===== config.mk =====
export PLATFORM = asap7
export DESIGN_NAME = fpm_scheduler
export DESIGN_NICKNAME = d
export VERILOG_FILES = /design/src/rtl/fpm_pkg.sv /design/src/rtl/fp_mul32.sv /design/src/rtl/fpm_scheduler.sv
export SDC_FILE = /design/constraint.sdc
export NUM_CORES = 2
export LEC_CHECK = 0
export ABC_AREA = 1
export BUFFER_PORTS_ARGS = -buffer_cell BUFx2_ASAP7_75t_R
export CELL_PAD_IN_SITES_DETAIL_PLACEMENT = 0
export CELL_PAD_IN_SITES_GLOBAL_PLACEMENT = 1
export CORE_AREA = 2 2 34.1 31.1
export CORNER = TC
export CTS_BUF_LIST = BUFx8_ASAP7_75t_R
export CTS_CLUSTER_SIZE = 28
export DETAILED_ROUTE_END_ITERATION = 10
export DIE_AREA = 0 0 36.1 33.1
export PLACE_DENSITY_LB_ADDON = 0.1
export SYNTH_ARGS = -nofsm -noshare
export SYNTH_HDL_FRONTEND = slang
export SYNTH_SLANG_ARGS = --single-unit

===== constraint.sdc =====
# times in ps, capacitances in fF
create_clock -name clk -period 1987 [get_ports clk]
set_input_delay 198.7 -clock clk [delete_from_list [all_inputs] [get_ports clk]]
set_output_delay 198.7 -clock clk [all_outputs]
set_load 3 [all_outputs]

===== src/rtl/fpm_pkg.sv =====
// Shared types, field positions and flag decode for the fpm_scheduler slice.
package fpm_pkg;

    typedef enum logic [1:0] {
        IDLE = 2'd0,
        CALC = 2'd1,
        DONE = 2'd2
    } state_t;

    localparam int SIGN_BIT = 31;
    localparam int EXP_MSB  = 30;
    localparam int EXP_LSB  = 23;
    localparam int MAN_MSB  = 22;
    localparam int MAN_LSB  = 0;

    localparam logic [7:0]  EXP_ALL1    = 8'hFF;
    localparam logic [31:0] FP_NAN_ALL1 = 32'hFFFF_FFFF;

    // Returns {nan, inf, zero}; the all-ones NaN code decodes as nan.
    function automatic logic [2:0] fp_flags(input logic [31:0] v);
        logic [7:0]  e;
        logic [22:0] m;
        e = v[EXP_MSB:EXP_LSB];
        m = v[MAN_MSB:MAN_LSB];
        fp_flags = {(e == EXP_ALL1) && (m != 23'd0),
                    (e == EXP_ALL1) && (m == 23'd0),
                    (e == 8'h00)    && (m == 23'd0)};
    endfunction

endpackage


===== src/rtl/fp_mul32.sv =====
// Combinational IEEE-754 single multiplier core, round-to-nearest-even.
// Latency: none (pure combinational, meant to be used as a multicycle path).
// Backpressure: n/a. Subnormal operands/results flush to signed zero.
module fp_mul32
    import fpm_pkg::*;
(
    input  logic [31:0] a,
    input  logic [31:0] b,
    output logic [31:0] p
);

    logic        sgn;
    logic [7:0]  ea, eb, e_res;
    logic [22:0] ma, mb, frac;
    logic        a_zero, a_inf, a_nan, b_zero, b_inf, b_nan;
    logic [47:0] sig_a, sig_b, prod;
    logic        grd, stk, adj, rnd;
    logic [23:0] frac_r;
    logic [9:0]  e_sum;

    always_comb begin
        sgn    = a[SIGN_BIT] ^ b[SIGN_BIT];
        ea     = a[EXP_MSB:EXP_LSB];
        eb     = b[EXP_MSB:EXP_LSB];
        ma     = a[MAN_MSB:MAN_LSB];
        mb     = b[MAN_MSB:MAN_LSB];
        a_zero = (ea == 8'h00);
        b_zero = (eb == 8'h00);
        a_inf  = (ea == EXP_ALL1) && (ma == 23'd0);
        b_inf  = (eb == EXP_ALL1) && (mb == 23'd0);
        a_nan  = (ea == EXP_ALL1) && (ma != 23'd0);
        b_nan  = (eb == EXP_ALL1) && (mb != 23'd0);

        sig_a = {24'd0, 1'b1, ma};
        sig_b = {24'd0, 1'b1, mb};
        prod  = sig_a * sig_b;

        // Product of two [1,2) significands lies in [1,4); normalise by one bit.
        if (prod[47]) begin
            frac = prod[46:24];
            grd  = prod[23];
            stk  = |prod[22:0];
            adj  = 1'b1;
        end else begin
            frac = prod[45:23];
            grd  = prod[22];
            stk  = |prod[21:0];
            adj  = 1'b0;
        end
        rnd    = grd & (stk | frac[0]);
        frac_r = {1'b0, frac} + {23'd0, rnd};

        // e_sum carries the doubled bias; result exponent is e_sum - 127.
        e_sum = {2'b00, ea} + {2'b00, eb} + {9'd0, adj} + {9'd0, frac_r[23]};
        e_res = e_sum[7:0] - 8'd127;

        p = {sgn, e_res, frac_r[22:0]};
        if (a_nan || b_nan || (a_inf && b_zero) || (b_inf && a_zero)) begin
            p = FP_NAN_ALL1;
        end else if (a_inf || b_inf) begin
            p = {sgn, EXP_ALL1, 23'd0};
        end else if (a_zero || b_zero) begin
            p = {sgn, 31'd0};
        end else if (e_sum >= 10'd382) begin
            p = {sgn, EXP_ALL1, 23'd0};
        end else if (e_sum <= 10'd127) begin
            p = {sgn, 31'd0};
        end
    end

endmodule


===== src/rtl/fpm_scheduler.sv =====
// Round-robin scheduler for two requesters sharing one fp_mul32 core.
// Latency: accept at T, res_valid at T+MUL_CYCLES+1; one op in flight.
// Backpressure: res_ready low holds DONE and all outputs; req_ready stays 0.
module fpm_scheduler
    import fpm_pkg::*;
#(
    parameter int MUL_CYCLES = 2
)
(
    input  logic        clk,
    input  logic        rst,
    input  logic [1:0]  req_valid,
    output logic [1:0]  req_ready,
    input  logic [31:0] req_a0,
    input  logic [31:0] req_b0,
    input  logic [31:0] req_a1,
    input  logic [31:0] req_b1,
    output logic        res_valid,
    input  logic        res_ready,
    output logic [31:0] res_data,
    output logic        res_id,
    output logic [2:0]  res_flags,
    output logic [15:0] op_count
);

    localparam logic [3:0] CNT_LOAD = 4'(MUL_CYCLES - 1);

    state_t      state_q, state_d;
    logic        rr_q, rr_d;
    logic [3:0]  cnt_q, cnt_d;
    logic [31:0] opa_q, opa_d, opb_q, opb_d;
    logic [31:0] res_q, res_d;
    logic        id_q, id_d;
    logic [15:0] ops_q, ops_d;
    logic        grant;
    logic [31:0] core_p;

    // opa_q/opb_q -> res_q is a MUL_CYCLES multicycle path through the core.
    fp_mul32 u_mul (
        .a (opa_q),
        .b (opb_q),
        .p (core_p)
    );

    assign grant = (&req_valid) ? rr_q : req_valid[1];

    always_comb begin
        state_d   = state_q;
        rr_d      = rr_q;
        cnt_d     = cnt_q;
        opa_d     = opa_q;
        opb_d     = opb_q;
        res_d     = res_q;
        id_d      = id_q;
        ops_d     = ops_q;
        req_ready = 2'b00;
        case (state_q)
            IDLE: begin
                if (|req_valid) begin
                    req_ready = grant ? 2'b10 : 2'b01;
                    opa_d     = grant ? req_a1 : req_a0;
                    opb_d     = grant ? req_b1 : req_b0;
                    id_d      = grant;
                    rr_d      = ~grant;
                    cnt_d     = CNT_LOAD;
                    state_d   = CALC;
                end
            end
            CALC: begin
                if (cnt_q != 4'd0) begin
                    cnt_d = cnt_q - 4'd1;
                end else begin
                    res_d   = core_p;
                    state_d = DONE;
                end
            end
            DONE: begin
                if (res_ready) begin
                    ops_d   = ops_q + 16'd1;
                    state_d = IDLE;
                end
            end
            default: state_d = IDLE;
        endcase
    end

    always_ff @(posedge clk) begin
        if (rst) begin
            state_q <= IDLE;
            rr_q    <= 1'b0;
            cnt_q   <= 4'd0;
            opa_q   <= 32'd0;
            opb_q   <= 32'd0;
            res_q   <= 32'd0;
            id_q    <= 1'b0;
            ops_q   <= 16'd0;
        end else begin
            state_q <= state_d;
            rr_q    <= rr_d;
            cnt_q   <= cnt_d;
            opa_q   <= opa_d;
            opb_q   <= opb_d;
            res_q   <= res_d;
            id_q    <= id_d;
            ops_q   <= ops_d;
        end
    end

    assign res_valid = (state_q == DONE);
    assign res_data  = res_q;
    assign res_id    = id_q;
    assign res_flags = fp_flags(res_q);
    assign op_count  = ops_q;

endmodule


-- Yosys cells after proc, flatten, opt, wreduce, memory -nomap -nowiden
Cells that the tools add are included.
- memories kept: 0
- bits in latches: 0
- bits in writable memories: 0
- input port bits: 133
- flip-flop bits (word level): 120
- word-level logic and storage cells: 89
- memory bits (read-only): 0
- reductions and logical operators: 35
- multipliers: 1
- mux-type cells: 22
- add/sub/neg operators: 7
- eq/ne operators: 9
- shift-type cells: 0
- $lt $le $gt $ge: 2
- div/mod/pow operators: 0
- bitwise operators: 5
- operators by type and width (operator ; count):
    $mux W31 ; 4
    $mux W32 ; 3
    $logic_not A23 Y1 ; 3
    $reduce_bool A23 Y1 ; 3
    $mul A24 B24 Y48 ; 1
    $add A23 B1 Y24 ; 1
    $eq A8 B8 Y1 const B ; 3
    $logic_not A8 Y1 ; 3
    $mux W23 ; 1
    $reduce_or A23 Y1 ; 1
    $reduce_or A22 Y1 ; 1
    $add A10 B1 Y10 ; 2
    $add A16 B1 Y16 const B ; 1
    $mux W2 ; 6
    $ge A10 B9 Y1 const B ; 1
    $le A10 B7 Y1 const B ; 1
    $add A8 B8 Y9 ; 1
    $logic_and A1 B1 Y1 ; 9
    $mux W4 ; 2
    $pmux W4 S2 ; 1
    $reduce_and A2 Y1 ; 4
    $sub A8 B7 Y8 const B ; 1
    $ne A2 B2 Y1 const B ; 3
    $pmux W2 S3 ; 1
    other kinds (15) ; 24

-- Longest topological paths before layout
- depth in word-level cells: 13
- mapped depth: 57
- depth with buffers taken out: 52

-- By module
Synthesis repeated with hierarchy kept, for this count alone.
- cell total of the unflattened synthesis: 3683
- area total of the unflattened synthesis: 387.711 sq um
- by module, submodules not included (module ; cells each ; area an instance (sq um) ; instances ; seq. area each (sq um)):
    fp_mul32 ; 2914 ; 296.922 ; 1 ; 0.000
    fpm_scheduler ; 769 ; 90.790 ; 1 ; 34.992

-- Least setup slack after synthesis
No wires, ideal clock.
- path kind: register -> register
- start point: register opb_q[4]
- end point: register res_q[4], in the netlist res_data[4]
- period minus slack after synthesis: 1578.2 ps
- setup slack: 408.8 ps
- cell stages (with the launch flop): 53
- path buffers: 6
- arrival: 1557.7 ps
- data required time: 1966.4 ps
- cells stage by stage: DFFHQNx1 BUFx2 BUFx2 BUFx2 NOR2x1 FAx1 FAx1 INVx1 FAx1 FAx1 INVx1 FAx1 INVx1 FAx1 INVx1 FAx1 XOR2x2 AND2x2 (+17 left out) NAND2x1 FAx1 NAND2x1 NOR2x1 AND3x1 AND2x2 AO21x1 AND2x2 INVx1 OA21x2 AOI22x1 INVx1 AND3x1 BUFx2 INVx1 BUFx2 OR3x1 AOI221x1
- longest elaborated chain between the ends: 13
- ends and longest elaborated chain (item ; RTL line ; RTL):
    start: declaration ; fpm_scheduler.sv:31 ; logic [31:0] opa_q, opa_d, opb_q, opb_d;
    start signal: assignment ; fpm_scheduler.sv:102 ; opb_q <= opb_d;
    $mul A24 B24 Y48 ; fp_mul32.sv:36 ; prod = sig_a * sig_b;
    $reduce_or A23 Y1 or $reduce_or A22 Y1 (tied branches) ; fp_mul32.sv:42, fp_mul32.sv:47 ;
    $mux W1 ; fp_mul32.sv:39 ; if (prod[47]) begin
    $or A1 B1 Y1 ; fp_mul32.sv:50 ; rnd = grd & (stk | frac[0]);
    $and A1 B1 Y1 ; fp_mul32.sv:50 ;
    $add A23 B1 Y24 ; fp_mul32.sv:51 ; frac_r = {1'b0, frac} + {23'd0, rnd};
    $add A10 B1 Y10 ; fp_mul32.sv:54 ; e_sum = {2'b00, ea} + {2'b00, eb} + {9'd0, adj} + {9'd0, frac_r[23]};
    $le A10 B7 Y1 ; fp_mul32.sv:66 ; end else if (e_sum <= 10'd127) begin
    $mux W31 ; fp_mul32.sv:66 ;
    $mux W31 ; fp_mul32.sv:64 ; end else if (e_sum >= 10'd382) begin
    $mux W31 ; fp_mul32.sv:62 ; end else if (a_zero || b_zero) begin
    $mux W31 ; fp_mul32.sv:60 ; end else if (a_inf || b_inf) begin
    $mux W32 * ; fp_mul32.sv:58 ; if (a_nan || b_nan || (a_inf && b_zero) || (b_inf && a_zero)) begin
    end signal: assignment ; fpm_scheduler.sv:103 ; res_q <= res_d;
    end: declaration ; fpm_scheduler.sv:32 ; logic [31:0] res_q, res_d;
Every way passes the cells marked *; elsewhere a longest branch is shown, timed or not.
A chain may end at the register's enable or synchronous reset.

-- Final worst setup path
- start point: register opa_q[9]
- end point: register res_q[12], in the netlist res_data[12]
- longest elaborated chain between the ends: 13
- ends and longest elaborated chain (item ; RTL line ; RTL):
    start: declaration ; fpm_scheduler.sv:31 ;
    start signal: assignment ; fpm_scheduler.sv:101 ; opa_q <= opa_d;
    $mul A24 B24 Y48 ; fp_mul32.sv:36 ;
    $reduce_or A23 Y1 or $reduce_or A22 Y1 (tied branches) ; fp_mul32.sv:42, fp_mul32.sv:47 ;
    $mux W1 ; fp_mul32.sv:39 ;
    $or A1 B1 Y1 ; fp_mul32.sv:50 ;
    $and A1 B1 Y1 ; fp_mul32.sv:50 ;
    $add A23 B1 Y24 ; fp_mul32.sv:51 ;
    $add A10 B1 Y10 ; fp_mul32.sv:54 ;
    $le A10 B7 Y1 ; fp_mul32.sv:66 ;
    $mux W31 ; fp_mul32.sv:66 ;
    $mux W31 ; fp_mul32.sv:64 ;
    $mux W31 ; fp_mul32.sv:62 ;
    $mux W31 ; fp_mul32.sv:60 ;
    $mux W32 * ; fp_mul32.sv:58 ;
Marks and branches as above.

==> results_dict.tcl <==
set metrics [dict create \
    status "completed" \
    synth.distinct_cells 41 \
    postRouteAntennaNets 0 \
    drcViolationCount 0 \
    drive_above_1_share_pct 21.46 \
    cp_slowest_cell "DFFHQNx1" \
    final.setup.tns_ps 0 \
    num_rows 107 \
    root_buffer "BUFx8" \
    ff2ff_setup_slack_ps 109 \
    cap_violations 0 \
    cpMostUsedCell "INVx1" \
    grt_max_degree 85 \
    fin_crit_ps 1878 \
    crit_path_start_kind "register" \
    worstSetupPathType "register to register" \
    rsz0062_at_grt "false" \
    setup_viol 0 \
    syn-num-nets 4083 \
    wl_m2_um 4045 \
    cp_max_fo 25 \
    crit_path_max_incr_delay_ps 139 \
    synth-seq-cells 120 \
    die-area_um2 1195 \
    drt-initial-drc-count 585 \
    relSlewSlack_pct 16.53 \
    layout_setup_ws_ps 108.8 \
    die_x_um 36.10 \
    postCtsHoldBufs 0 \
    wl_per_cell_um 2.556 \
    numCtsBuffers 17 \
    clk_latency_ps 72 \
    layout_common_cells "INVx1, NOR2x1, FAx1, BUFx2, AO21x1" \
    start_util_pct 39.78 \
    critical-path-top-delay-family "simple AND/OR/NAND/NOR gates" \
    fmax_mhz 532.4 \
    hold_class "register to register" \
    rr_worst_depth 52 \
    via_per_inst 6.922 \
    area_growth_pct 5.657 \
    clk_path_buf_depth 2 \
    p_per_area_nw_per_um2 3446 \
    worst_pin_slew_ps 267.1 \
    netlist_area_um2 368.0 \
    cts_max_level 4 \
    synth_xor_area_share_pct 8.542 \
    cp-end-kind "register" \
    skew_ps 7.205 \
    synth_seq_area_share_pct 9.508 \
    grt_pass1_wl_um 15010 \
    wl_m3_um 4538 \
    synth_simple_gate_area_share_pct 26.08 \
    avgSynthCellArea_um2 0.1060 \
    synthFlopType "DFFHQNx1" \
    cp.required_ps 2037 \
    totalWireLength_um 9880 \
    r2r-end "res_data[12]" \
    drv_slew 0 \
    cts_tree "built" \
    async_reset_ff_share_pct 0 \
    num_vias 26760 \
    layout.cells.most_common "INVx1" \
    final_nets 4197 \
    dp_hpwl_um 8507 \
    grt_pass1_vias 25840 \
    crit_arrival_ps 1928 \
    fin_cells 3866 \
    gp_congestion 0.6090 \
    clk_pin_slew_ps 17 \
    grt_use_total_pct 10.01 \
    synth_warnings 1 \
    post_cts_resize_count 0 \
    crit_end "res_data[12]" \
    crit_path_start "opa_q[9]" \
    cts_setup_buffers 0 \
    hold_viol 0 \
    synth_comb_area_leader "adder cells" \
    static-leakage-power_nw 317.9 \
    dr.pass1.iters 6 \
    synthCells 3471 \
    fin_crit_sh_pct 94.52 \
    synthAdderAreaFrac_pct 26.60 \
    core-area_um2 925.1 \
    crit_buf_inv 11 \
    route.m4.wl_um 1175 \
    total_power_w 0.001340 \
    synth_compound_gate_area_share_pct 14.32 \
    top_level_ports 188 \
    ir_worst_vdd_uv 1904 \
    chipHeight_um 33.10 \
    n_antenna_cell 0 \
    dp_slack_ps 119.8 \
    r2r-start "opa_q[9]" \
    dp.cells 3834 \
    grt_overflow_total 0 \
    cts.sinks 120 \
    io_buffers 187 \
    critical_path_depth 52 \
]
[logic make-up after synthesis]
group | after synthesis
AOI/OAI and AO/OA | 483
DFF | 120
buffers and inverters | 1134
adders and majority gates | 480
and+or+nand+nor | 1058
xor gates and xnor gates | 196
[power breakdown]
group          internal (W)  switching, W
Clock             0.0000332     0.0000368
Combinational      0.000493      0.000664
Sequential        0.0000874     0.0000248
[state kept, by name (all words and copies together) (netlist names)]
signal,count
cnt_q,4
op_count,16
opa_q,32
opb_q,32
res_data,32
res_id,1
rr_q,1
state_q,2
[routing by layer]
layer | vias up | share of wire [%] | GRT usage (%)
M7 | - | 0 | 0
M6 | 0 | 0 | 0
M5 | 6 | 1.2 | 1.111
M4 | 133 | 12 | 4.286
M3 | 1495 | 46 | 18.86
M2 | 15730 | 41 | 24.70
M1 | 9399 | - | -
[through the flow]
step	instance area, um^2	hold WS [ps]	util (%)
floorplan	368.0	58.77	-
global route	388.8	62.99	42.03
detailed placement	383.6	62.36	41.46
finish	388.8	61.92	42.03
CTS	388.8	62.11	42.03
global placement	383.6	62.07	41.46
[cells in the mapped netlist, types with 2 or more instances]
cell | number | share of area, %
AOI211x1 | 2 | 0.095
AND3x1 | 99 | 2.4
DFFHQNx1 | 120 | 9.5
OR3x1 | 19 | 0.45
NOR2x1 | 587 | 14
NAND3x2 | 4 | 0.32
AOI21x1 | 71 | 2.3
AO221x1 | 14 | 0.55
OA21x2 | 104 | 2.9
NAND3x1 | 9 | 0.39
OAI21x1 | 53 | 1.7
NAND2x1 | 133 | 3.2
AND2x2 | 152 | 3.6
AO32x1 | 9 | 0.29
AOI221x1 | 24 | 1.3
XOR2x2 | 160 | 7.0
OR4x1 | 8 | 0.22
NOR2x2 | 3 | 0.12
BUFx6f | 5 | 0.20
FAx1 | 479 | 27
OR5x1 | 7 | 0.22
XNOR2x2 | 36 | 1.6
AO22x1 | 20 | 0.71
NAND2x2 | 2 | 0.079
INVx1 | 967 | 11
OR2x2 | 5 | 0.12
OA211x2 | 7 | 0.22
AND5x1 | 11 | 0.35
AO21x1 | 175 | 4.2
NOR3x2 | 2 | 0.16
INVx2 | 3 | 0.048
AOI22x1 | 2 | 0.079
AND4x1 | 11 | 0.31
NOR3x1 | 6 | 0.26
BUFx3 | 2 | 0.048
BUFx2 | 155 | 3.1
[worst min-delay path by stage]
| stage | from | endpoint | cells past startpoint |
|---|---|---|---|
| detailed placement | op_count[3] | op_count[3] | 1 |
| CTS | op_count[3] | op_count[3] | 1 |
| floorplan | res_data[31] | res_data[31] | 1 |
| global placement | res_data[31] | res_data[31] | 1 |
| global route | op_count[3] | op_count[3] | 1 |
| finish | op_count[3] | op_count[3] | 1 |
[area by class of cell]
type | count | area [um^2]
inverter | 971 | 42.56
clock buffer | 17 | 2.974
timing repair buffer | 258 | 20.19
tap | 268 | 7.815
sequential | 120 | 34.99
clock inverter | 15 | 2.289
multi-input combinational | 2217 | 278.0
fill | 5179 | 536.3
Note: power is estimated with default switching activity, not from simulation.
